===== src/rtl/branch_resolver.sv =====
// Branch resolution: computes the actual outcome of control-flow instructions,
// raises a registered mispredict/redirect with a timed flush, and queues BTB updates.
module branch_resolver #(
    parameter int unsigned FLUSH_CYCLES = 2,
    parameter int unsigned UQ_DEPTH     = 4
) (
    input  logic        CLK,
    input  logic        nRST,
    input  logic        ex_valid,
    input  logic [1:0]  ex_type,
    input  logic [31:0] ex_pc,
    input  logic [31:0] ex_imm,
    input  logic [31:0] ex_rs1,
    input  logic        ex_cond,
    input  logic        ex_pred_taken,
    input  logic [31:0] ex_pred_target,
    input  logic        btb_busy,
    output logic [31:0] pc_res,
    output logic [31:0] bt_res,
    output logic        enable_res,
    output logic        mispredict,
    output logic [31:0] redirect_pc,
    output logic        flush,
    output logic [31:0] br_count,
    output logic [31:0] mp_count,
    output logic        uq_overflow
);

    localparam int unsigned PW = $clog2(UQ_DEPTH);
    localparam int unsigned CW = PW + 1;
    localparam int unsigned FW = 3;

    typedef enum logic {
        IDLE,
        FLUSH
    } state_t;

    state_t        state;
    state_t        state_next;
    logic [FW-1:0] fcnt;
    logic [FW-1:0] fcnt_next;

    logic          accepted_c;
    logic          taken_c;
    logic [31:0]   target_c;
    logic [31:0]   redirect_c;
    logic          mp_c;
    logic          push_c;
    logic          pop_c;
    logic          full_c;
    logic          push_ok_c;
    logic          drop_c;

    logic [31:0]   pc_q [UQ_DEPTH];
    logic [31:0]   bt_q [UQ_DEPTH];
    logic [PW-1:0] head;
    logic [PW-1:0] tail;
    logic [CW-1:0] count;

    // Resolve actual direction/target and compare against the fetch prediction
    always_comb begin
        taken_c  = 1'b0;
        target_c = '0;
        unique case (ex_type)
            2'b01: begin
                taken_c  = ex_cond;
                target_c = ex_pc + ex_imm;
            end
            2'b10: begin
                taken_c  = 1'b1;
                target_c = ex_pc + ex_imm;
            end
            2'b11: begin
                taken_c  = 1'b1;
                target_c = (ex_rs1 + ex_imm) & ~32'd1;
            end
            default: begin
                taken_c  = 1'b0;
                target_c = '0;
            end
        endcase
        accepted_c = ex_valid && (ex_type != 2'b00) && !flush;
        redirect_c = taken_c ? target_c : ex_pc + 32'd4;
        mp_c       = accepted_c &&
                     ((taken_c != ex_pred_taken) ||
                      (taken_c && (ex_pred_target != target_c)));
        push_c     = accepted_c && taken_c;
    end

    // Flush sequencing
    always_comb begin
        state_next = state;
        fcnt_next  = fcnt;
        unique case (state)
            IDLE: begin
                if (mp_c) begin
                    state_next = FLUSH;
                    fcnt_next  = FW'(FLUSH_CYCLES - 1);
                end
            end
            FLUSH: begin
                if (fcnt == '0) begin
                    state_next = IDLE;
                end else begin
                    fcnt_next = fcnt - FW'(1);
                end
            end
            default: begin
                state_next = IDLE;
                fcnt_next  = '0;
            end
        endcase
    end

    always_ff @(posedge CLK) begin
        if (!nRST) begin
            state       <= IDLE;
            fcnt        <= '0;
            flush       <= 1'b0;
            mispredict  <= 1'b0;
            redirect_pc <= '0;
            br_count    <= '0;
            mp_count    <= '0;
        end else begin
            state       <= state_next;
            fcnt        <= fcnt_next;
            flush       <= (state_next == FLUSH);
            mispredict  <= mp_c;
            redirect_pc <= mp_c ? redirect_c : '0;
            if (accepted_c && (br_count != '1)) begin
                br_count <= br_count + 32'd1;
            end
            if (mp_c && (mp_count != '1)) begin
                mp_count <= mp_count + 32'd1;
            end
        end
    end

    // BTB update queue; a pop frees the head slot so a push into a full queue still fits
    always_comb begin
        full_c     = (count == CW'(UQ_DEPTH));
        pop_c      = (count != '0) && !btb_busy;
        push_ok_c  = push_c && (!full_c || pop_c);
        drop_c     = push_c && full_c && !pop_c;
        enable_res = pop_c;
        pc_res     = pc_q[head];
        bt_res     = bt_q[head];
    end

    always_ff @(posedge CLK) begin
        if (!nRST) begin
            head        <= '0;
            tail        <= '0;
            count       <= '0;
            uq_overflow <= 1'b0;
            for (int i = 0; i < int'(UQ_DEPTH); i++) begin
                pc_q[i] <= '0;
                bt_q[i] <= '0;
            end
        end else begin
            if (push_ok_c) begin
                pc_q[tail] <= ex_pc;
                bt_q[tail] <= target_c;
                tail       <= tail + PW'(1);
            end
            if (pop_c) begin
                head <= head + PW'(1);
            end
            if (push_ok_c && !pop_c) begin
                count <= count + CW'(1);
            end else if (!push_ok_c && pop_c) begin
                count <= count - CW'(1);
            end
            if (drop_c) begin
                uq_overflow <= 1'b1;
            end
        end
    end

endmodule


===== config.mk =====
export PLATFORM = ihp-sg13g2
export DESIGN_NAME = branch_resolver
export DESIGN_NICKNAME = d
export VERILOG_FILES = /design/src/rtl/branch_resolver.sv
export SDC_FILE = /design/constraint.sdc
export NUM_CORES = 1
export LEC_CHECK = 0
export ABC_AREA = 1
export BUFFER_PORTS_ARGS = -buffer_cell sg13g2_buf_2
export CAP_MARGIN = 15
export CORE_MARGIN = 20
export CORE_UTILIZATION = 59
export DETAILED_ROUTE_END_ITERATION = 10
export GPL_TIMING_DRIVEN = 0
export PLACE_DENSITY = 0.93
export SLEW_MARGIN = 10
export SYNTH_ARGS = -nofsm -noshare
export SYNTH_HDL_FRONTEND = slang
export SYNTH_SLANG_ARGS = --single-unit

===== constraint.sdc =====
create_clock -name CLK -period 4.5 [get_ports CLK]
set_clock_uncertainty 0.1 [all_clocks]
set_input_delay 0.9 -clock CLK [delete_from_list [all_inputs] [get_ports CLK]]
set_output_delay 0.9 -clock CLK [all_outputs]
set_load 0.01 [all_outputs]

**Yosys cells after proc, flatten, opt, wreduce, memory -nomap -nowiden**

Memory sizes are Yosys's and may differ from the RTL's. A register that Yosys moved wholly into a read port is not among the register bits.
Cells that the tools add are included.

- RAM bits: 256
- Output and inout bits: 164
- Bits in read-only memories: 0
- Flip-flop bits (word level): 109
- Input bits: 136
- Memories kept: 2
- Logic and storage cells: 88
- Bits in latches: 0

- Equal/unequal tests: 10
- Div/mod/pow operators: 0
- Mux-type cells: 25
- Shift-type cells: 0
- Reductions and logical operators: 30
- Multiply operators: 0
- Bitwise logic cells: 1
- Add/subtract/negate cells: 10
- Order comparisons: 0

Memories:

| memory | depth | bits a word | rd ports | clocked after Yosys merged registers in | write ports | line | text |
|---|---|---|---|---|---|---|---|
| bt_q | 4 | 32 | 1 | 1 | 4 | 55 | `logic [31:0] bt_q [UQ_DEPTH];` |
| pc_q | 4 | 32 | 1 | 1 | 4 | 54 | `logic [31:0] pc_q [UQ_DEPTH];` |

Operator list:

| cell | count |
|---|---|
| $mux W32 | 3 |
| $add A32 B1 Y32 const B | 2 |
| $add A32 B32 Y32 | 2 |
| $ne A32 B32 Y1 const B | 2 |
| $pmux W32 S2 | 1 |
| $reduce_or A32 Y1 | 2 |
| $add A32 B3 Y32 const B | 1 |
| $ne A32 B32 Y1 | 1 |
| $logic_and A1 B1 Y1 | 13 |
| $mux W2 | 6 |
| $mux W3 | 4 |
| $mux W1 | 8 |
| $pmux W3 S2 | 1 |
| $sub A3 B1 Y3 const B | 2 |
| $logic_not A1 Y1 | 5 |
| $add A2 B1 Y2 const B | 2 |
| $eq A2 B2 Y1 const B | 2 |
| $ne A2 B2 Y1 const B | 2 |
| $pmux W1 S2 | 2 |
| $reduce_and A2 Y1 | 2 |
| $reduce_bool A2 Y1 | 2 |
| $reduce_or A2 Y1 | 2 |
| $add A3 B1 Y3 const B | 1 |
| $eq A3 B3 Y1 const B | 1 |
| other kinds (6) | 7 |

**Logic depth before layout (Yosys ltp)**

Gate-level depths: netlist of run 1.

- Word-level depth: 10
- Mapped depth: 51
- Mapped depth without buffers: 50

**Worst setup path after synthesis of run 1**

Ideal clock, no wire load.

- Kind: input-to-reg
- Start: in ex_rs1[0]
- End: reg redirect_pc[0]
- Path slack: 0.360 ns
- Cell stages on the path: 45
- Required time: 4.279 ns
- Path buffers: 3
- Arrival: 3.919 ns
- Setup time: 0.121 ns
- Cell sequence: nand2_2 o21ai_1 nand2b_1 nand2_2 nand2_2 nand2b_2 nand3_1 nand2b_2 nand3_1 nand2_2 nand3_1 nand2_2 nand3_1 nand2_2 nand3_1 nand2_2 nand3_1 nand2_2 [... 9 more ...] nand2_2 nand3_1 nand2_2 nand2b_2 nand2b_2 nand2_1 nand2_1 nand3_1 nand3_1 nand2_2 nand2_2 nand2_2 buf_8 inv_8 nand2_2 buf_8 buf_16 a21oi_2

- Word-level cells in the longest chain between the ends: 7

Ends and longest elaborated chain:

| element | line | text |
|---|---|---|
| start, declared | 13 | `input logic [31:0] ex_rs1,` |
| $add A32 B32 Y32 | 75 | `target_c = (ex_rs1 + ex_imm) & ~32'd1;` |
| $pmux W32 S2 | 64 | `unique case (ex_type)` |
| $ne A32 B32 Y1 | 86 | `(taken_c && (ex_pred_target != target_c)));` |
| $logic_and A1 B1 Y1 | 86 |  |
| $logic_or A1 B1 Y1 | 85 | `((taken_c != ex_pred_taken) \|\|` |
| $logic_and A1 B1 Y1 | 84 | `mp_c = accepted_c &&` |
| $reduce_and A2 Y1 (no source line) | n/a |  |
| end signal, assigned | 129 | `redirect_pc <= mp_c ? redirect_c : '0;` |
| end, declared | 22 | `output logic [31:0] redirect_pc,` |

No other way between the ends.
A chain may end at the register's enable or synchronous reset.

**Worst setup path after layout of run 1**

- Start: in ex_rs1[0]
- End: reg redirect_pc[24]

- Word-level cells in the longest chain between the ends: 7
- Elaborated cells on any way between the ends: 8
- Those cells by class: add/sub (1); eq/ne (1); mux (2); reduce/logical (4)

Ends and longest elaborated chain:

| element | line |
|---|---|
| $add A32 B32 Y32 (*) | 75 |
| $pmux W32 S2 (*) | 64 |
| $ne A32 B32 Y1 | 86 |
| $logic_and A1 B1 Y1 | 86 |
| $logic_or A1 B1 Y1 | 85 |
| $logic_and A1 B1 Y1 | 84 |
| $reduce_and A2 Y1 (no source line) | n/a |

Every way passes the cells marked *; elsewhere a longest branch is shown, timed or not.

==> out/summary.txt, run 1 <==
status = finished, violations left
failing checks = negative setup slack
n_taps = 0
Reg power frac = 0.531
main area contributors after synthesis = dfrbpq_1 46%, nand2_1 13%, o21ai_1 5.4%
Yosys top cell area share = 0.457
setup ws final = -0.267 ns
largest net degree at the start of global routing = 9
clock network power share = 0.310
syn_area_per_cell = 13.9 um^2
grt ovf = 0
DP Wirelength = 83.2 mm
register area = 0.0180 mm^2
clock latency on the worst-skew pair = 0.34 ns
Worst path slowest cell = o21ai_1
routed length on Metal2 = 52.2 mm
Post-synth top cells = 696 x nand2_1, 367 x dfrbpq_1, 290 x inv_1
area leader, netlist = dfrbpq_1
row count = 67
Comb power frac = 0.159
CP bufs+invs = 7
Sw Share = 0.223
H-tree depth = 3
share of post-route cells with drive strength above 1 = 0.181
Int Power = 6.70 mW
dpl ws = -1.07 ns
die area = 0.0890 mm^2
sw power = 1.92 mW
VDD IR max = 7.01 mV
I/O Pins = 300
count leader, synth = nand2_1
CP Max Fanout = 8
Max-Cap Viols = 0
gr usage total = 0.163
synth unique cells = 38
Hold Crit Class = flip-flop to flip-flop
CTS root buffer = buf_8
Yosys reg bits = 367
min cycle time layout = 4.77 ns
critical path arrival = 4.86 ns
GPL Wtd Cong = 0.611
Die H = 298 um
Synth-to-Final Area Change = 27.0%
routed length per placed instance = 30.4 um
1st-iter DRT viols = 2153
post-route ant nets = 0
CTS sink cnt = 367
area of the multi-input gates = 0.0178 mm^2
Syn Inst Count = 2833
final setup fails = 69
sequential-to-total area share from yosys stat = 0.457
via count = 23621
Worst setup EP type = flip-flop
element type at the critical path start = primary input
DRT Wirelength = 117 mm
clk slew on worst S/H paths = 0.03 ns
Fillers = 2596
core area = 0.0653 mm^2
cts bufs inserted = 55
cell mode on critical path = nand2_2
RSZ-0062 raised after global routing = true
Metal3 Wirelength = 48.1 mm
slew margin rel. = 0.861
Starting Density = 0.603
fin nets = 3962
WL Metal4 = 15.9 mm
die width = 298 um
max-fanout violation count = 0
port buffer count = 297
Bufs on Longest Clock Path = 3
Fin Setup TNS = -14.25 ns
Leak Pwr = 1340 nW
Synth Cell Area = 0.0394 mm^2
synth warn = 1
CP delay by family, top = simple AND/OR/NAND/NOR gates
max incr delay on CP = 0.19 ns
global-route wire length before repair = 167 mm
final hold vios = 0
Worst Tran Pin Value = 0.347 ns
CTS tree = done
Max Clock Freq = 210 MHz
Synth Flop Type = dfrbpq_1
Vias/cell = 6.17
worst path required time = 4.59 ns
DR pass1 iterations = 5
number of diodes = 0
Pwr Density = 172 mW/mm^2
DRC viols = 0
hold buffers post-CTS = 0
final worst path period share = 1.06
vias in the first global route = 21953
Crit Path Category = primary input to flip-flop
Pins Over Slew Limit = 0
antenna violations before repair = 0
[routing by layer]
metal   track usage  share of wire  vias to the layer above
Metal1            -              -                    10999
Metal2        0.395           0.45                    10791
Metal3        0.241           0.41                     1795
Metal4       0.0357           0.14                       36
Metal5     0.000385         0.0018                        -
[tightest hold or removal path, cell delays in order, from the launching register on]
cell,delay (ns)
dfrbpq_1,0.17
nand2_1,0.04
o21ai_1,0.04
[cell usage in the layout, fill, tap and decap left out, types with 44 or more instances in the layout]
cell type  count
buf_2        304
o21ai_1      236
buf_16        66
a21oi_1      227
nand2_1      688
buf_1        351
dfrbpq_1     367
inv_2         45
nor2_1       186
inv_1        290
tiehi        367
nand3_1      115
nand2_2       95
buf_8         48
nor3_1        44
a22oi_1       64
nor2_2        45
[area by class of cell]
cell class / count / share of cell area
buffer: 150 / 0.0349
tie: 367 / 0.0533
clock inverter: 1 / 0.000109
multi-input combinational: 1972 / 0.355
timing repair buffer: 572 / 0.109
sequential: 367 / 0.360
inverter: 341 / 0.0401
clock buffer: 57 / 0.0478
[metrics by stage]
stage	util	power (mW)	area (um^2)	instances	hold WS, ns
floorplan	-	5.28	42000	3199	0.168
global placement	0.685	5.67	44700	3496	0.177
CTS	0.761	8.51	49700	3814	0.191
global route	0.766	8.81	50000	3827	0.203
detailed placement	0.699	5.78	45600	3625	0.182
finish	0.766	8.62	50000	3827	0.191
[worst paths after layout]
path / start / endpoint / slack, ns / depth (start not counted)
worst max-delay path: ex_rs1[0] / redirect_pc[24] / -0.27 / 48
worst min-delay path: bt_q[0][27] / bt_q[0][27] / 0.19 / 2
worst max register to register: mp_count[0] / mp_count[11] / -0.15 / 47
worst min register to register: bt_q[0][27] / bt_q[0][27] / 0.19 / 2
[power by group through the flow]
stage               clock network, mW  registers (mW)  logic (mW)
floorplan                           0            4.61       0.669
global placement                    0            4.61        1.06
detailed placement                  0            4.61        1.17
CTS                              2.64            4.58        1.29
global route                     2.76            4.58        1.47
finish                           2.67            4.58        1.37
[registers in the layout, indices dropped and copies added, names as in the netlist, named ones only]
| name | cells |
|---|---|
| fcnt | 3 |
| bt_q | 128 |
| tail | 2 |
| br_count | 32 |
| pc_q | 128 |
| mp_count | 32 |
| state | 1 |
| count | 3 |
| mispredict | 1 |
| head | 2 |
| uq_overflow | 1 |
| redirect_pc | 32 |
[kinds of logic (layout without fill, tap and decap cells)]
| logic type | count (synthesis) | after routing | synth area share |
|---|---|---|---|
| XOR/XNOR | 42 | 42 | 0.0155 |
| flip-flops | 367 | 367 | 0.457 |
| AO/OA/AOI/OAI | 569 | 569 | 0.139 |
| buffers and inverters | 493 | 1121 | 0.0950 |
| other | 1 | 367 | 0.000184 |
| multiplexers | 33 | 33 | 0.0152 |
| AND/OR/NAND/NOR | 1328 | 1328 | 0.278 |
[repair_timing]
| action | 4_1_cts | 5_1_grt |
|---|---|---|
| setup buffers | 131 | 30 |
| endpoints found under the setup margin | 69 | 77 |
| pin swaps | 44 | 48 |
| gates resized for setup | 48 | 46 |
| endpoints found under the hold margin | 0 | 0 |
Power figures use the tool's default switching activity.
==> inputs of run 2 (changes only) <==
--- a/config.mk
+++ b/config.mk
@@ -6,6 +6,7 @@
 export NUM_CORES = 1
 export LEC_CHECK = 0
 export ABC_AREA = 1
+export ABC_CLOCK_PERIOD_IN_PS = 4500
 export BUFFER_PORTS_ARGS = -buffer_cell sg13g2_buf_2
 export CAP_MARGIN = 15
 export CORE_MARGIN = 20
==> constraint.sdc (replaced) <==
create_clock -name CLK -period 4.5 [get_ports CLK]
set_clock_uncertainty 0.1 [all_clocks]
set_input_delay 0.225 -clock CLK [delete_from_list [all_inputs] [get_ports CLK]]
set_output_delay 0.225 -clock CLK [all_outputs]
set_load 0.01 [all_outputs]
==> run 2 against run 1 <==
The flow now finishes without violations. Final cell count fell by 2.7%. Combinational power down 8%. Sequential cell count stayed put. Worst setup slack better by 0.49 ns. Critical path depth is 3 lower. Maximum frequency increased by 12%. Total power fell by 1.3%. Largest power group unchanged. Worst hold slack got worse by 0.17 ns. Routed wire length shrank 7.2%.
==> out/summary.txt, run 2 (same netlist as run 1, synthesis figures left out) <==
Leak Pwr = 1390 nW (was 1340 nW)
I/O Pins = 300 (unchanged)
Starting Density = 0.603 (unchanged)
clock network power share = 0.313 (was 0.310)
Hold Crit Class = primary input to flip-flop (was flip-flop to flip-flop)
routed length on Metal2 = 50.0 mm (was 52.2 mm)
reg2reg setup slack = 0.28 ns (was -0.15 ns)
Synth-to-Final Area Change = 23.5% (was 27.0%)
routed length per placed instance = 29.0 um (was 30.4 um)
CP endpoint = redirect_pc[24] (unchanged)
element type at the critical path start = primary input (unchanged)
gr usage total = 0.153 (was 0.163)
max incr delay on CP = 0.27 ns (was 0.19 ns)
Pins Over Slew Limit = 0 (unchanged)
Reg power frac = 0.538 (was 0.531)
worst path required time = 4.59 ns (about the same)
fin nets = 3860 (was 3962)
global-route wire length before repair = 157 mm (was 167 mm)
CTS sink cnt = 367 (unchanged)
Worst setup EP type = flip-flop (unchanged)
WL Metal4 = 11.7 mm (was 15.9 mm)
final setup fails = 0 (was 69)
DRT Wirelength = 108 mm (was 117 mm)
GPL Wtd Cong = 0.611 (unchanged)
critical path arrival = 4.37 ns (was 4.86 ns)
clock latency on the worst-skew pair = 0.33 ns (was 0.34 ns)
DP Wirelength = 83.2 mm (unchanged)
PnR Total Power = 8.51 mW (was 8.62 mW)
post-route ant nets = 0 (unchanged)
antenna violations before repair = 0 (unchanged)
cells on worst reg2reg path = 48 (was 47)
Worst path slowest cell = o21ai_1 (unchanged)
Metal3 Wirelength = 46.4 mm (was 48.1 mm)
die area = 0.0890 mm^2 (unchanged)
vias in the first global route = 21144 (was 21953)
cts bufs inserted = 55 (unchanged)
final worst path period share = 0.950 (was 1.06)
DR pass1 iterations = 5 (unchanged)
Vias/cell = 5.99 (was 6.17)
via count = 22314 (was 23621)
Crit Path Category = primary input to flip-flop (unchanged)
max-fanout violation count = 0 (unchanged)
Finished Cell Area = 0.0486 mm^2 (was 0.0500 mm^2)
Int Power = 6.64 mW (was 6.70 mW)
DRC viols = 0 (unchanged)
Max-Cap Viols = 0 (unchanged)
Sw Share = 0.219 (was 0.223)
area post-placement = 0.0456 mm^2 (unchanged)
number of diodes = 0 (unchanged)
clk slew on worst S/H paths = 0.03 ns (about the same)
commonest non-fill, non-tap cell in the layout = nand2_1 (unchanged)
CTS root buffer = buf_8 (unchanged)
sw power = 1.86 mW (was 1.92 mW)
slew margin rel. = 0.783 (was 0.861)
final hold vios = 0 (unchanged)
min cycle time layout = 4.27 ns (was 4.77 ns)
n_taps = 0 (unchanged)
1st-iter DRT viols = 1763 (was 2153)
r2r startpoint = mp_count[0] (unchanged)
port buffer count = 297 (unchanged)
beginning of the worst hold path = ex_pc[23] (was bt_q[0][27])
CP Max Fanout = 8 (unchanged)
CTS tree = done (unchanged)
worst reg2reg path endpoint = mp_count[29] (was mp_count[11])
share of post-route cells with drive strength above 1 = 0.175 (was 0.181)
row count = 67 (unchanged)
most frequent cells in the layout = 696 x nand2_1, 367 x dfrbpq_1, 367 x tiehi (was 688 x nand2_1, 367 x dfrbpq_1, 367 x tiehi)
Fillers = 2779 (was 2596)
largest registers = bt_q: 128 flops, pc_q: 128 flops (unchanged)
VDD IR max = 5.76 mV (was 7.01 mV)
Die H = 298 um (unchanged)
Pwr Density = 175 mW/mm^2 (was 172 mW/mm^2)
die width = 298 um (unchanged)
RSZ-0062 raised after global routing = true (unchanged)
CP Launch Point = ex_pc[0] (was ex_rs1[0])
core area = 0.0653 mm^2 (unchanged)
Comb power frac = 0.149 (was 0.159)
Bufs on Longest Clock Path = 3 (unchanged)
status = complete, no violations (was finished, violations left)
cell mode on critical path = nand2_2 (unchanged)
H-tree depth = 3 (unchanged)
largest net degree at the start of global routing = 9 (unchanged)
Worst Tran Pin Value = 0.544 ns (was 0.347 ns)
hold_ws = 0.0224 ns (was 0.191 ns)
Max Clock Freq = 234 MHz (was 210 MHz)
grt ovf = 0 (unchanged)
run 2: final cells by class:
type | instances | area [um^2] | share of cell area
Inverter | 341 | 2000 | 0.0412
Tie cell | 367 | 2660 | 0.0548
Clock buffer | 57 | 2390 | 0.0491
Timing Repair Buffer | 468 | 4180 | 0.0860
Sequential cell | 367 | 18000 | 0.370
Clock inverter | 1 | 5.44 | 0.000112
Multi-Input combinational cell | 1972 | 17700 | 0.363
Buffer | 152 | 1740 | 0.0358
run 2: routing by layer:
layer   part of all wire  vias up  track usage
Metal1                 -    10801            -
Metal2              0.46    10160        0.363
Metal3              0.43     1334        0.236
Metal4              0.11       19       0.0281
Metal5            0.0010        -    0.0000769
run 2: repair_timing:
action                     in CTS  in global routing
setup endpoints to repair      22                 52
hold buffers                    8                  1
hold endpoints to repair        9                  1
resized for setup               2                 18
pin swaps                       3                 12
setup buffers                   6                 27
run 2: worst max-delay path: cells and delay by family:
kind / cells / cell delay, ns
simple gates: 33 / 2.86
compound gates: 4 / 0.47
buf+inv: 7 / 0.64
xor+xnor: 1 / 0.15
run 2: how the worst min path moves through the flow:
stage | end | slack (ns) | cells past startpoint
finish | pc_q[2][23] | 0.02 | 3
global route | pc_q[2][24] | 0.005 | 3
CTS | pc_q[2][26] | 0.002 | 3
detailed placement | bt_q[1][29] | 0.18 | 2
global placement | bt_q[0][14] | 0.18 | 2
floorplan | bt_q[0][10] | 0.17 | 2
run 2: power groups by stage:
stage / sequential (mW) / clock, mW / combinational, mW
after floorplan: 4.61 / 0 / 0.669
after global placement: 4.61 / 0 / 1.06
after detailed placement: 4.61 / 0 / 1.17
after CTS: 4.58 / 2.64 / 1.20
after global routing: 4.58 / 2.75 / 1.36
final: 4.58 / 2.66 / 1.26
run 2: per-stage QoR:
step | util | worst slack (ns) | setup TNS, ns | instances
2_1_floorplan | - | 1.04 | 0 | 3199
6_report | 0.745 | 0.227 | 0 | 3725
5_1_grt | 0.745 | -0.0601 | -1.17 | 3725
3_3_place_gp | 0.685 | 0.0282 | 0 | 3496
3_5_place_dp | 0.699 | -0.395 | -12.00 | 3625
4_1_cts | 0.739 | 0.00674 | 0 | 3697
==> inputs of run 3 (changes only) <==
--- a/config.mk
+++ b/config.mk
@@ -13,7 +13,7 @@
 export CORE_UTILIZATION = 59
 export DETAILED_ROUTE_END_ITERATION = 10
 export GPL_TIMING_DRIVEN = 0
-export PLACE_DENSITY = 0.93
+export PLACE_DENSITY = 0.86
 export SLEW_MARGIN = 10
 export SYNTH_ARGS = -nofsm -noshare
 export SYNTH_HDL_FRONTEND = slang
==> run 3 against run 2 <==
Largest power group unchanged. Worst setup slack worse by 0.017 ns. Total power is 0.21% lower. Sequential power hardly changed. Combinational power hardly changed.
==> out/summary.txt, run 3 (same netlist as run 1, synthesis figures left out) <==
min cycle time layout = 4.29 ns (was 4.27 ns)
hold_ws = 0.0287 ns (was 0.0224 ns)
clk slew on worst S/H paths = 0.03 ns (about the same)
row count = 67 (unchanged)
dpl ws = -0.738 ns (was -0.395 ns)
register area = 0.0180 mm^2 (unchanged)
global-route wire length before repair = 154 mm (was 157 mm)
gr busiest metal = Metal2 (unchanged)
setup ws final = 0.210 ns (was 0.227 ns)
Worst Tran Pin Value = 0.435 ns (was 0.544 ns)
Hold Crit Depth = 3 (unchanged)
Die H = 298 um (unchanged)
post-route ant nets = 0 (unchanged)
commonest non-fill, non-tap cell in the layout = nand2_1 (unchanged)
n_taps = 0 (unchanged)
cell mode on critical path = nand2_2 (unchanged)
GPL Wtd Cong = 0.591 (was 0.611)
cells on worst reg2reg path = 48 (unchanged)
Leak Pwr = 1340 nW (was 1390 nW)
worst path required time = 4.59 ns (about the same)
DP Wirelength = 84.8 mm (was 83.2 mm)
worst reg2reg path endpoint = mp_count[29] (unchanged)
fin nets = 3876 (was 3860)
CTS root buffer = buf_8 (unchanged)
VDD IR max = 3.73 mV (was 5.76 mV)
Metal3 GRT Util = 0.228 (was 0.236)
antenna violations before repair = 0 (unchanged)
largest net degree at the start of global routing = 9 (unchanged)
grt ovf = 0 (unchanged)
Crit Path Category = primary input to flip-flop (unchanged)
status = complete, no violations (unchanged)
max-fanout violation count = 0 (unchanged)
Max-Cap Viols = 0 (unchanged)
Max Clock Freq = 233 MHz (was 234 MHz)
final worst path period share = 0.953 (was 0.950)
r2r startpoint = mp_count[0] (unchanged)
final hold vios = 0 (unchanged)
final setup fails = 0 (unchanged)
vias in the first global route = 20934 (was 21144)
area of the multi-input gates = 0.0177 mm^2 (about the same)
largest registers = bt_q: 128 flops, pc_q: 128 flops (unchanged)
CTS sink cnt = 367 (unchanged)
CTS tree = done (unchanged)
Placed Instances = 3625 (unchanged)
CP Max Fanout = 8 (unchanged)
Pwr Density = 174 mW/mm^2 (was 175 mW/mm^2)
core area = 0.0653 mm^2 (unchanged)
Fin Setup TNS = 0 ns (unchanged)
PnR Total Power = 8.49 mW (was 8.51 mW)
Starting Density = 0.603 (unchanged)
Bufs on Longest Clock Path = 3 (unchanged)
die width = 298 um (unchanged)
die area = 0.0890 mm^2 (unchanged)
critical path arrival = 4.38 ns (was 4.37 ns)
final std cells w/o fill = 3741 (was 3725)
reg2reg setup slack = 0.31 ns (was 0.28 ns)
Hold Crit Class = primary input to flip-flop (unchanged)
clock latency on the worst-skew pair = 0.34 ns (was 0.33 ns)
cts bufs inserted = 55 (unchanged)
GR Layer Usage Metal2 = 0.369 (was 0.363)
share of post-route cells with drive strength above 1 = 0.176 (was 0.175)
gr usage total = 0.149 (was 0.153)
Worst path slowest cell = nand3_1 (was o21ai_1)
most frequent cells in the layout = 694 x nand2_1, 367 x dfrbpq_1, 367 x tiehi (was 696 x nand2_1, 367 x dfrbpq_1, 367 x tiehi)
Synth-to-Final Area Change = 23.9% (was 23.5%)
Worst setup EP type = flip-flop (unchanged)
1st-iter DRT viols = 1808 (was 1763)
beginning of the worst hold path = ex_pc[2] (was ex_pc[23])
Pins Over Slew Limit = 0 (unchanged)
I/O Pins = 300 (unchanged)
DR pass1 iterations = 5 (unchanged)
Vias/cell = 5.97 (was 5.99)
DRT Wirelength = 105 mm (was 108 mm)
via count = 22332 (was 22314)
Metal4 Usage GRT = 0.0144 (was 0.0281)
H-tree depth = 3 (unchanged)
DRC viols = 0 (unchanged)
CP bufs+invs = 7 (unchanged)
CP delay by family, top = simple AND/OR/NAND/NOR gates (unchanged)
port buffer count = 297 (unchanged)
routed length per placed instance = 28.2 um (was 29.0 um)
slew margin rel. = 0.827 (was 0.783)
hold endpoint = pc_q[2][2] (was pc_q[2][23])
number of diodes = 0 (unchanged)
max incr delay on CP = 0.15 ns (was 0.27 ns)
element type at the critical path start = primary input (unchanged)
Fillers = 2966 (was 2779)
## run 3: tightest hold or removal path, cell delays in order
cell and delay [ns]:
buf_8 0.07, inv_2 0.06, o21ai_1 0.07
## run 3: power breakdown
group | internal [mW] | switching [mW]
clock network | 1.69 | 0.967
logic | 0.411 | 0.841
registers | 4.54 | 0.0376
## run 3: what timing repair did
item,in CTS,in global routing
hold buffers,12,0
setup buffers,6,40
gates resized for setup,7,32
pin swaps,4,26
setup endpoints to repair,56,69
gates cloned,0,0
endpoints found under the hold margin,13,0
## run 3: final cells by class
class | instances | area share
Buffer | 152 | 0.0357
Clock buffer | 57 | 0.0490
Clock inverter | 1 | 0.000112
Inverter | 341 | 0.0410
Multi-Input combinational cell | 1972 | 0.363
Sequential cell | 367 | 0.369
Tie cell | 367 | 0.0546
Timing Repair Buffer | 484 | 0.0880
## run 3: routing by layer
layer / part of all wire / wire length (um) / up-vias
Metal1: - / - / 10849
Metal4: 0.095 / 10100 / 45
Metal2: 0.48 / 50200 / 10118
Metal5: 0.0019 / 197 / -
Metal3: 0.43 / 45000 / 1320
## run 3: stage by stage
stage,instance area (um^2),utilization
floorplan,42000,-
global placement,44700,0.685
detailed placement,45600,0.699
CTS,48300,0.740
global route,48800,0.747
finish,48800,0.747
## run 3: worst max-delay path by stage
stage	startpoint	end	slack (ns)	depth (start not counted)
6_report	ex_imm[0]	redirect_pc[0]	0.21	48
2_1_floorplan	ex_rs1[0]	redirect_pc[0]	1.04	45
3_3_place_gp	ex_imm[0]	redirect_pc[2]	-0.24	41
4_1_cts	ex_type[1]	redirect_pc[0]	0.008	39
5_1_grt	ex_pc[6]	redirect_pc[2]	-0.06	45
3_5_place_dp	ex_imm[0]	redirect_pc[0]	-0.74	42
